$ cat src/rtl/am_insert_timer.sv
// Alignment-marker slot scheduler: counts data-block slots and, at the end of each
// period, claims N_LANES consecutive slots for AM blocks (lane 0 first).
module am_insert_timer #(
   parameter  int N_LANES    = 20,
   parameter  int MAX_WINDOW = 327660,
   localparam int NB_CNT     = $clog2(MAX_WINDOW + 1),
   localparam int NB_LANE    = $clog2(N_LANES)
) (
   input  logic               i_clock,
   input  logic               i_reset,
   input  logic               i_enable,
   input  logic               i_valid,
   input  logic [NB_CNT-1:0]  i_period_limit,
   output logic               o_data_ready,
   output logic               o_am_insert,
   output logic [NB_LANE-1:0] o_am_lane,
   output logic               o_am_start,
   output logic               o_period_done
);

   typedef enum logic {
      ST_DATA   = 1'b0,
      ST_INSERT = 1'b1
   } state_e;

   localparam logic [NB_CNT-1:0]  MAX_LIMIT = NB_CNT'(MAX_WINDOW);
   localparam logic [NB_LANE-1:0] LAST_LANE = NB_LANE'(N_LANES - 1);

   state_e              state_q,    state_d;
   logic [NB_CNT-1:0]   data_cnt_q, data_cnt_d;
   logic [NB_LANE-1:0]  lane_cnt_q, lane_cnt_d;

   logic [NB_CNT-1:0]   lim_clamped;
   logic [NB_CNT-1:0]   last_idx;
   logic                period_end;

   // The live limit is used every slot, so a shrinking limit ends the period at once
   // instead of letting data_cnt wrap; 0 behaves as 1 and oversize values clamp.
   always_comb begin
      lim_clamped = (i_period_limit > MAX_LIMIT) ? MAX_LIMIT : i_period_limit;
      last_idx    = (lim_clamped == '0) ? '0 : lim_clamped - NB_CNT'(1);
      period_end  = (data_cnt_q >= last_idx);
   end

   // NOTE: every next-state variable gets a default first so no path infers a latch.
   always_comb begin
      state_d    = state_q;
      data_cnt_d = data_cnt_q;
      lane_cnt_d = lane_cnt_q;
      if (!i_enable) begin
         state_d    = ST_INSERT;
         data_cnt_d = '0;
         lane_cnt_d = '0;
      end else if (i_valid) begin
         unique case (state_q)
            ST_DATA: begin
               if (period_end) begin
                  state_d    = ST_INSERT;
                  data_cnt_d = '0;
               end else begin
                  data_cnt_d = data_cnt_q + NB_CNT'(1);
               end
            end
            ST_INSERT: begin
               if (lane_cnt_q == LAST_LANE) begin
                  state_d    = ST_DATA;
                  lane_cnt_d = '0;
               end else begin
                  lane_cnt_d = lane_cnt_q + NB_LANE'(1);
               end
            end
            default: state_d = ST_INSERT;
         endcase
      end
   end

   // NOTE: state uses non-blocking assignments; reset is synchronous so the
   // reset state appears on the cycle after i_reset regardless of i_valid.
   always_ff @(posedge i_clock) begin
      if (i_reset) begin
         state_q    <= ST_INSERT;
         data_cnt_q <= '0;
         lane_cnt_q <= '0;
      end else begin
         state_q    <= state_d;
         data_cnt_q <= data_cnt_d;
         lane_cnt_q <= lane_cnt_d;
      end
   end

   // Outputs are decoded from the registered state within the slot; i_enable gates
   // them directly so disabling aborts a burst in the same cycle.
   always_comb begin
      o_am_insert   = i_enable && (state_q == ST_INSERT);
      o_data_ready  = !o_am_insert;
      o_am_lane     = o_am_insert ? lane_cnt_q : '0;
      o_am_start    = o_am_insert && (lane_cnt_q == '0);
      o_period_done = i_enable && (state_q == ST_DATA) && period_end;
   end

endmodule

$ cat config.mk
export PLATFORM = ihp-sg13g2
export DESIGN_NAME = am_insert_timer
export DESIGN_NICKNAME = d
export VERILOG_FILES = /design/src/rtl/am_insert_timer.sv
export SDC_FILE = /design/constraint.sdc
export NUM_CORES = 1
export LEC_CHECK = 0
export BUFFER_PORTS_ARGS = -buffer_cell sg13g2_buf_2
export CORE_ASPECT_RATIO = 1.4
export CORE_MARGIN = 35
export CORE_UTILIZATION = 52
export DETAILED_ROUTE_END_ITERATION = 7
export PLACE_DENSITY = 0.71
export SLEW_MARGIN = 20
export SYNTH_ARGS = -nofsm -noshare
export SYNTH_HDL_FRONTEND = slang
export SYNTH_SLANG_ARGS = --single-unit
$ cat constraint.sdc
create_clock -name i_clock -period 2.9 [get_ports i_clock]
set_input_delay 0.58 -clock i_clock [delete_from_list [all_inputs] [get_ports i_clock]]
set_output_delay 0.58 -clock i_clock [all_outputs]
set_load 0.03 [all_outputs]
==> results, run 1 <==
- The net switching share of the total power is 0.183.
- The compound-cell area share of the yosys netlist came to 0.156.
- The placed wire-length estimate after detailed placement is 7.30 mm.
- Yosys attributes the largest share of cell area to dfrbpq_1 30%, xnor2_1 7.4%, o21ai_1 7.3%.
- The final-report max-slew violation count is 0.
- 32 I/O pins were placed.
- After detailed routing, the number of remaining DRC violations is 0.
- The transition time at the pin with the least slew margin is 364 ps.
- Of the total synthesized cell area, the portion taken by XOR and XNOR cells is 0.0987.
- Counting I/O delays and the setup requirement, the final critical path takes 2890 ps.
- The category of the most critical setup path is primary input to output pin.
- The final-stage net count is 408.
- The flip-flop and latch count after synthesis is 25.
- The analysis attributes to cell leakage a power of 196 nW.
- The area growth from synthesis to layout is 13.9%.
- The clock-pin slew reported for the worst setup and hold paths after clock tree synthesis is 40 ps.
- The maximum VDD drop is 1.69 mV.
- The share of the clock period used by the worst path is 0.998.
- In this run the worst path has a maximum fanout of 6.
- The CTS buffer count is 5.
- The first-pass GRT wire length is 13.9 mm.
- The via count of the first global-routing pass is 2,279.
- The areal power density over the cells is 147 nW/um^2.
- The detailed router's first-iteration violation count is 155.
- The total overflow left after global routing is 0.
- The dominant combinational cell family by area after synthesis is simple AND/OR/NAND/NOR gates.
- The clock skew is 3.63 ps.
- The type of destination of the critical path is an output pin.
- The mean post-synth cell area is 13.2 um^2.
- In this run the tightest slew margin relative to its limit is 0.855.
- The H-tree was split into 2 levels.
- The fraction of post-synthesis cell area in the top cell type by area is 0.298.
- The total detailed-routing wirelength is 8.66 mm.
- At the worst endpoint, the required time is 2320 ps.
- Setup violations remaining at the end of the flow were counted as 0.
- The prevailing post-synth register cell is dfrbpq_1.
- The count of final hold-check violations is 0.
- The count of cells in the finished layout, fillers not included, comes to 386.
- The fraction of layout cells with a size suffix above 1 is 0.130.
- The tree is rooted in a buf_4.
- The net switching component of the power is 0.126 mW.
- The first-pass detailed-route iteration total is 4.
- The gate count of the mapped netlist is 312.
- The detailed-routed wire length on Metal3 is 3.29 mm.
- The repair_antennas step left the layout with diodes totalling 0.
- The number of cell rows is 27.
- At the worst endpoint, the arrival time is 2310 ps.
- The number of distinct library cell variants in the gate-level netlist after synthesis is 37.
- The overall power is 0.690 mW.
- The routed wire length on Metal4 is 683 um.
- The number of antenna violations at the first check in global routing is 0.
- The count of input and output buffers is 31.
- The initial utilization of the core area, before any placement, comes to 0.539.
- The clock net in this run drives a total of 25 sinks.
- The die area is 25,500 um^2.
- TritonCTS built the clock tree.
- The clock tree buffer depth is 2.
- The multiplexer share of the synthesized area is 0.00441.
- The floorplan step set the die height to 175 um.
- For this run, the register share of the synthesized area comes to 0.298.
- The tool flagged a number of max-cap violations equal to 0.
- The die width is 145 um.
- The standard cell core area is 7640 um^2.
- Fill cells in the final layout number 452.
- Buffers inserted to repair hold after CTS numbered 0.
- Dividing the detail-routed wire length by the instance count gives 22.4 um.
- Counting tap cells, the placed design contains a total of 375 instances.
- The smallest hold slack is 341 ps.
- For this run, the share of the core covered by cells in the final layout is 0.613.
- The total number of tap cells is 0.
- The share of total power dissipated in the clock network is 0.205.
- The source-to-sink clock delay at the later pin of the worst-skew pair is 190 ps.
- Detailed routing inserted a total of 2,397 vias.
- The detail-routed via count per cell is 6.21.
- The share of total power dissipated in combinational logic is 0.122.
- For this run, the number of Yosys warnings is 1.
- The critical path startpoint category is a primary input.
- The area share of and/or/nand/nor cells after synthesis is 0.379.
- The Metal2 wire length is 4.69 mm.
- Entering global routing, the biggest net connects 9 pins.
- The global router's overall resource usage is 0.0458.
- The number of cells on the worst reg-to-reg path is 12.
- The min-delay analysis places its worst path in the category flip-flop to flip-flop.
- The cell area after synthesis is 4120 um^2.
- The residual antenna-violating net count after detailed routing is 0.
- The hold path depth is 2.
- Setup repair after global routing could not meet its margin everywhere.
- Based on the critical path, the design can be clocked at up to 0.346 GHz.
- The cell internal power dissipation is 0.564 mW.
- The share of total power dissipated in sequential elements is 0.673.
- The max-fanout violation count is 0.
- Routability-driven placement finished with a final weighted congestion of 0.514.
- The run finished with clean final reports.
- The leading area contributor after synthesis is dfrbpq_1.
power by group through the flow:
stage               Clock, mW  Sequential (mW)  Combinational, mW
finish                  0.142            0.464             0.0842
global route            0.161            0.464             0.0934
CTS                     0.148            0.464             0.0834
detailed placement          0            0.471             0.0817
global placement            0            0.471             0.0809
floorplan                   0            0.471             0.0527
cell usage in the layout, fill, tap and decap left out, drive strengths merged:
master  instances
xnor2          21
nor4            6
mux2            1
a21o            3
and3            7
or3             3
dfrbpq         25
nand4          19
a22oi           5
buf            58
a21oi          18
and2           12
nand3b          2
a221oi          6
inv            23
nor3           26
tiehi          25
or2             3
o21ai          33
nor2           20
nand2          24
nor2b           5
and4            4
xor2            7
nand2b          9
or4             6
nand3          15
layout make-up:
cell class / count / area (um^2) / area share
Inverter: 20 / 109 / 0.0232
Tie cell: 25 / 181 / 0.0387
Sequential cell: 25 / 1220 / 0.261
Timing Repair Buffer: 53 / 448 / 0.0956
Clock inverter: 3 / 16.3 / 0.00348
Multi-Input combinational cell: 255 / 2640 / 0.562
Clock buffer: 5 / 72.6 / 0.0155
repair_timing:
action | CTS | global route
gates resized for setup | 0 | 0
setup buffers | 3 | 0
pin swaps | 3 | 0
hold endpoints to repair | 0 | 0
setup endpoints to repair | 1 | 1
registers in the layout, summed over array words and instances (netlist names):
name	count
state_q	1
lane_cnt_q	5
data_cnt_q	19
kinds of logic (layout without fill, tap and decap cells):
logic type      Yosys count  after routing
compound gates           65             65
xor+xnor                 28             28
buf+inv                  31             81
flops                    25             25
mux                       1              1
other cells               1             25
simple gates            161            161
synth_stat cells, drive strengths merged (6+ instances only):
| master | number |
|---|---|
| nand3 | 15 |
| nand2 | 24 |
| xor2 | 7 |
| buf | 10 |
| nor3 | 26 |
| dfrbpq | 25 |
| inv | 20 |
| nor2 | 20 |
| nor4 | 6 |
| o21ai | 33 |
| nand2b | 9 |
| and3 | 7 |
| xnor2 | 21 |
| a221oi | 6 |
| or4 | 6 |
| nand4 | 19 |
| and2 | 12 |
| a21oi | 18 |
metrics by stage:
| step | setup WS (ps) | TNS [ps] | instance area [um^2] |
|---|---|---|---|
| 3_3_place_gp | -17.4 | -17.4 | 4570 |
| 3_5_place_dp | -30.9 | -30.9 | 4570 |
| 4_1_cts | 14.9 | 0 | 4690 |
| 5_1_grt | -158 | -158 | 4690 |
| 6_report | 6.67 | 0 | 4690 |
| 2_1_floorplan | 115 | 0 | 4300 |
critical path, stage by stage:
cell,delay [ps]
buf_2,80
or4_1,250
buf_2,120
or3_2,220
o21ai_1,140
and3_1,170
o21ai_1,130
nand4_1,80
nand4_1,130
and2_1,120
nor4_2,130
buf_2,160
metal layers:
layer / up-vias / global-route usage / part of all wire
Metal1: 1267 / - / -
Metal2: 1035 / 0.131 / 0.54
Metal3: 95 / 0.0602 / 0.38
Metal4: 0 / 0 / 0.079
Metal5: - / 0 / 0
final timing paths:
check | startpoint | end | slack, ps
worst max-delay path | i_period_limit[3] | o_period_done | 7
worst min-delay path | lane_cnt_q[2] | lane_cnt_q[4] | 340
worst max register to register | data_cnt_q[1] | data_cnt_q[9] | 720
worst min register to register | lane_cnt_q[2] | lane_cnt_q[4] | 340
Note: power is estimated with default switching activity, not from simulation.
==> run 2, diff against run 1 <==
--- a/config.mk
+++ b/config.mk
@@ -10,6 +10,7 @@
 export CORE_MARGIN = 35
 export CORE_UTILIZATION = 52
 export DETAILED_ROUTE_END_ITERATION = 7
+export MAX_ROUTING_LAYER = Metal4
 export PLACE_DENSITY = 0.71
 export SLEW_MARGIN = 20
 export SYNTH_ARGS = -nofsm -noshare
==> results, run 2 (synthesis results as in run 1) <==
- The flow ran to the end, and the final reports show no timing, DRC or antenna violations.
- CTS placed an instance of buf_4 at the clock tree root.
- The share of the clock period used by the worst path is 0.996 (-0.00140).
- The leakage power of the design was 196 nW (unchanged).
- The areal power density over the cells is 148 nW/um^2 (+0.21%).
- In the final layout, the registers with the most flip-flops are data_cnt_q x19, lane_cnt_q x5, state_q x1.
- The transition time at the pin with the least slew margin was 367 ps (+3.56 ps).
- The number of max-cap violations is 0 (unchanged).
- The first-pass GRT wire length is 14.0 mm (+0.36%).
- The net switching share of the total power came to 0.185 (+0.00179).
- The worst-case reg-to-reg path depth is 12 (unchanged).
- The die area is 25,500 um^2 (unchanged).
- The die span in y is 175 um (unchanged).
- The number of resized instances in the post-cts repair step was 0 (unchanged).
- The largest register by flop count is data_cnt_q.
- The clock share of power came to 0.206 (about the same).
- The share of total power in sequential cells is 0.671 (-0.002).
- The register-to-register path setup slack is 740 ps (+20 ps).
- The number of antenna violations at the first check in global routing is 0 (unchanged).
- The detailed router's first-iteration violation count came to 165 (+6.5%).
- The final cell utilization of the core is 0.613 (unchanged).
- The critical path startpoint category is a primary input.
- Setup repair after global routing could not meet its margin everywhere.
- Tracing the worst setup path back leads to its startpoint at i_period_limit[3].
- The residual antenna-violating net count after detailed routing was 0 (unchanged).
- The clock-pin slew reported for the worst setup and hold paths after clock tree synthesis is 50 ps (about the same).
- The count of clock tree sinks is 25 (unchanged).
- The remaining routing DRC violations is 0 (unchanged).
- The category of the most critical setup path is primary input to output pin.
- The library cells used most frequently in the layout, excluding fill and tap cells, are 35 x buf_2, 33 x o21ai_1, 25 x dfrbpq_1, 25 x tiehi.
- The via count of the first global-routing pass is 2,292 (+0.57%).
- The CTS H-tree depth came to 2 (unchanged).
- The final-stage net count came to 408 (unchanged).
- The final-report max-slew violation count came to 0 (unchanged).
- The number of endpoints failing setup at the final stage is 0 (unchanged).
- The endpoint identified for the worst register-to-register timing path is data_cnt_q[11].
- Among all stages on the critical path, the largest delay is contributed by or4_1.
- The effective utilization at floorplan is 0.539 (unchanged).
- The final critical-path required period is 2890 ps (-4.05 ps).
- The part of the total power dissipated in combinational logic is 0.123 (about the same).
- Following the worst setup path forward leads to its endpoint at o_period_done.
- The area growth from synthesis to layout is 13.9% (unchanged).
- The worst slack at placement is -30.9 ps (unchanged).
- The first-pass detailed-route iteration total came to 4 (unchanged).
- The source of the worst hold timing path is lane_cnt_q[2].
- The smallest hold slack is 340 ps (-0.902 ps).
- The startpoint identified for the worst register-to-register timing path is data_cnt_q[1].
- The clock tree buffer depth is 2 (unchanged).
- The last weighted congestion value of the routability-driven placer is 0.636 (+24%).
- The cell internal power dissipation came to 0.564 mW (about the same).
- The count of input and output buffers is 31 (unchanged).
- The maximum number of pins on one net before global-route repair came to 9 (unchanged).
- The global router's overall resource usage was 0.0636 (+0.0178).
- The fraction of layout cells with a size suffix above 1 is 0.130 (unchanged).
- TritonCTS built the clock tree.
- The worst endpoint required time came to 2320 ps (about the same).
- The maximum VDD drop is 1.70 mV (+0.34%).
- The highest clock rate is 0.346 GHz (+0.14%).
- The longest individual stage delay on the worst path came to 250 ps (about the same).
- The count of inserted antenna diode cells came to 0 (unchanged).
- The post-route worst setup slack is 10.7 ps (+4.05 ps).
- The min-delay analysis places its worst path in the category flip-flop to flip-flop.
- The peak fanout along the critical path is 6 (unchanged).
- The CTS buffer count was 5 (unchanged).
- The global route total overflow is 0 (unchanged).
- The total number of tap cells was 0 (unchanged).
- The clock skew is 3.31 ps (-0.326 ps).
- The placed wire-length estimate after detailed placement is 7.30 mm (unchanged).
- The worst max-slew margin expressed relative to the limit was 0.854 (-0.00142).
- The detailed-route via count is 2,390 (-0.29%).
- The number of flip-flops in the largest register came to 19 (unchanged).
- The total detailed-routing wirelength is 8.66 mm (about the same).
- The signal arrival time at the worst endpoint was 2310 ps (about the same).
- The library cell used most frequently in the layout, excluding fill and tap cells, is buf_2.
- The source-to-sink clock delay at the later pin of the worst-skew pair is 190 ps (about the same).
- The max-fanout violation count was 0 (unchanged).
- The critical path goes through buf_2 > or4_1 > buf_2 > or3_2 > o21ai_1 > and3_1 > o21ai_1 > nand4_1 > nand4_1 > and2_1 > nor4_2 > buf_2.
- The count of final hold-check violations is 0 (unchanged).
- The number of cell rows is 27 (unchanged).
- The die width is 145 um (unchanged).
- The detail-routed via count per cell was 6.19 (-0.29%).
- The net switching component of the power is 0.128 mW (+1.2%).
- The type of destination of the critical path is an output pin.
- The standard cell core area was 7640 um^2 (unchanged).
- Counting stages on the worst path, the most repeated cell is buf_2.
- The number of primary I/O pins is 32 (unchanged).
- The routed wirelength normalized by instance count is 22.4 um (about the same).
[run 2: cell counts in the layout (fill, tap and decap cells not counted)]
No cell type changed its count.
[run 2: area by class of cell]
type	instances	area, um^2
tie	25	181
sequential	25	1220
inverter	20	109
fill	452	2950
timing repair buffer	53	448
multi-input combinational	255	2640
clock buffer	5	72.6
clock inverter	3	16.3
[run 2: how the worst min path moves through the flow]
stage,end,slack [ps],depth (start not counted)
2_1_floorplan,lane_cnt_q[4],300,2
3_3_place_gp,lane_cnt_q[4],330,2
3_5_place_dp,lane_cnt_q[4],330,2
4_1_cts,lane_cnt_q[4],340,2
5_1_grt,lane_cnt_q[4],380,2
6_report,lane_cnt_q[4],340,2
[run 2: per-layer routing]
| metal | up-vias | GRT usage | wire length (um) | share of wire |
|---|---|---|---|---|
| Metal4 | 0 | 0 | 447 | 0.052 |
| Metal5 | - | - | 0 | 0 |
| Metal1 | 1267 | - | - | - |
| Metal2 | 1056 | 0.132 | 4900 | 0.57 |
| Metal3 | 67 | 0.0599 | 3320 | 0.38 |
[run 2: metrics by stage]
stage	area (um^2)	setup TNS [ps]	std cells	power, mW
2_1_floorplan	4300	0	336	0.523
3_3_place_gp	4570	-17.4	375	0.552
3_5_place_dp	4570	-30.9	375	0.553
4_1_cts	4690	0	386	0.696
5_1_grt	4690	-158	386	0.718
6_report	4690	0	386	0.692
[run 2: critical path: cells and delay by family]
kind            cells  cell delay, ps
compound gates      2             270
buf+inv             3             350
simple gates        7            1100
[run 2: what timing repair did]
item	CTS	global route
cloned	0	0
endpoints found under the setup margin	1	1
hold buffers	0	0
setup buffers	3	0
hold endpoints to repair	0	0
pin swaps	3	0
[run 2: power by group through the flow]
stage	clock network [mW]	logic [mW]	registers, mW
2_1_floorplan	0	0.0527	0.471
3_3_place_gp	0	0.0809	0.471
3_5_place_dp	0	0.0817	0.471
4_1_cts	0.148	0.0834	0.464
5_1_grt	0.161	0.0934	0.464
6_report	0.143	0.0848	0.464
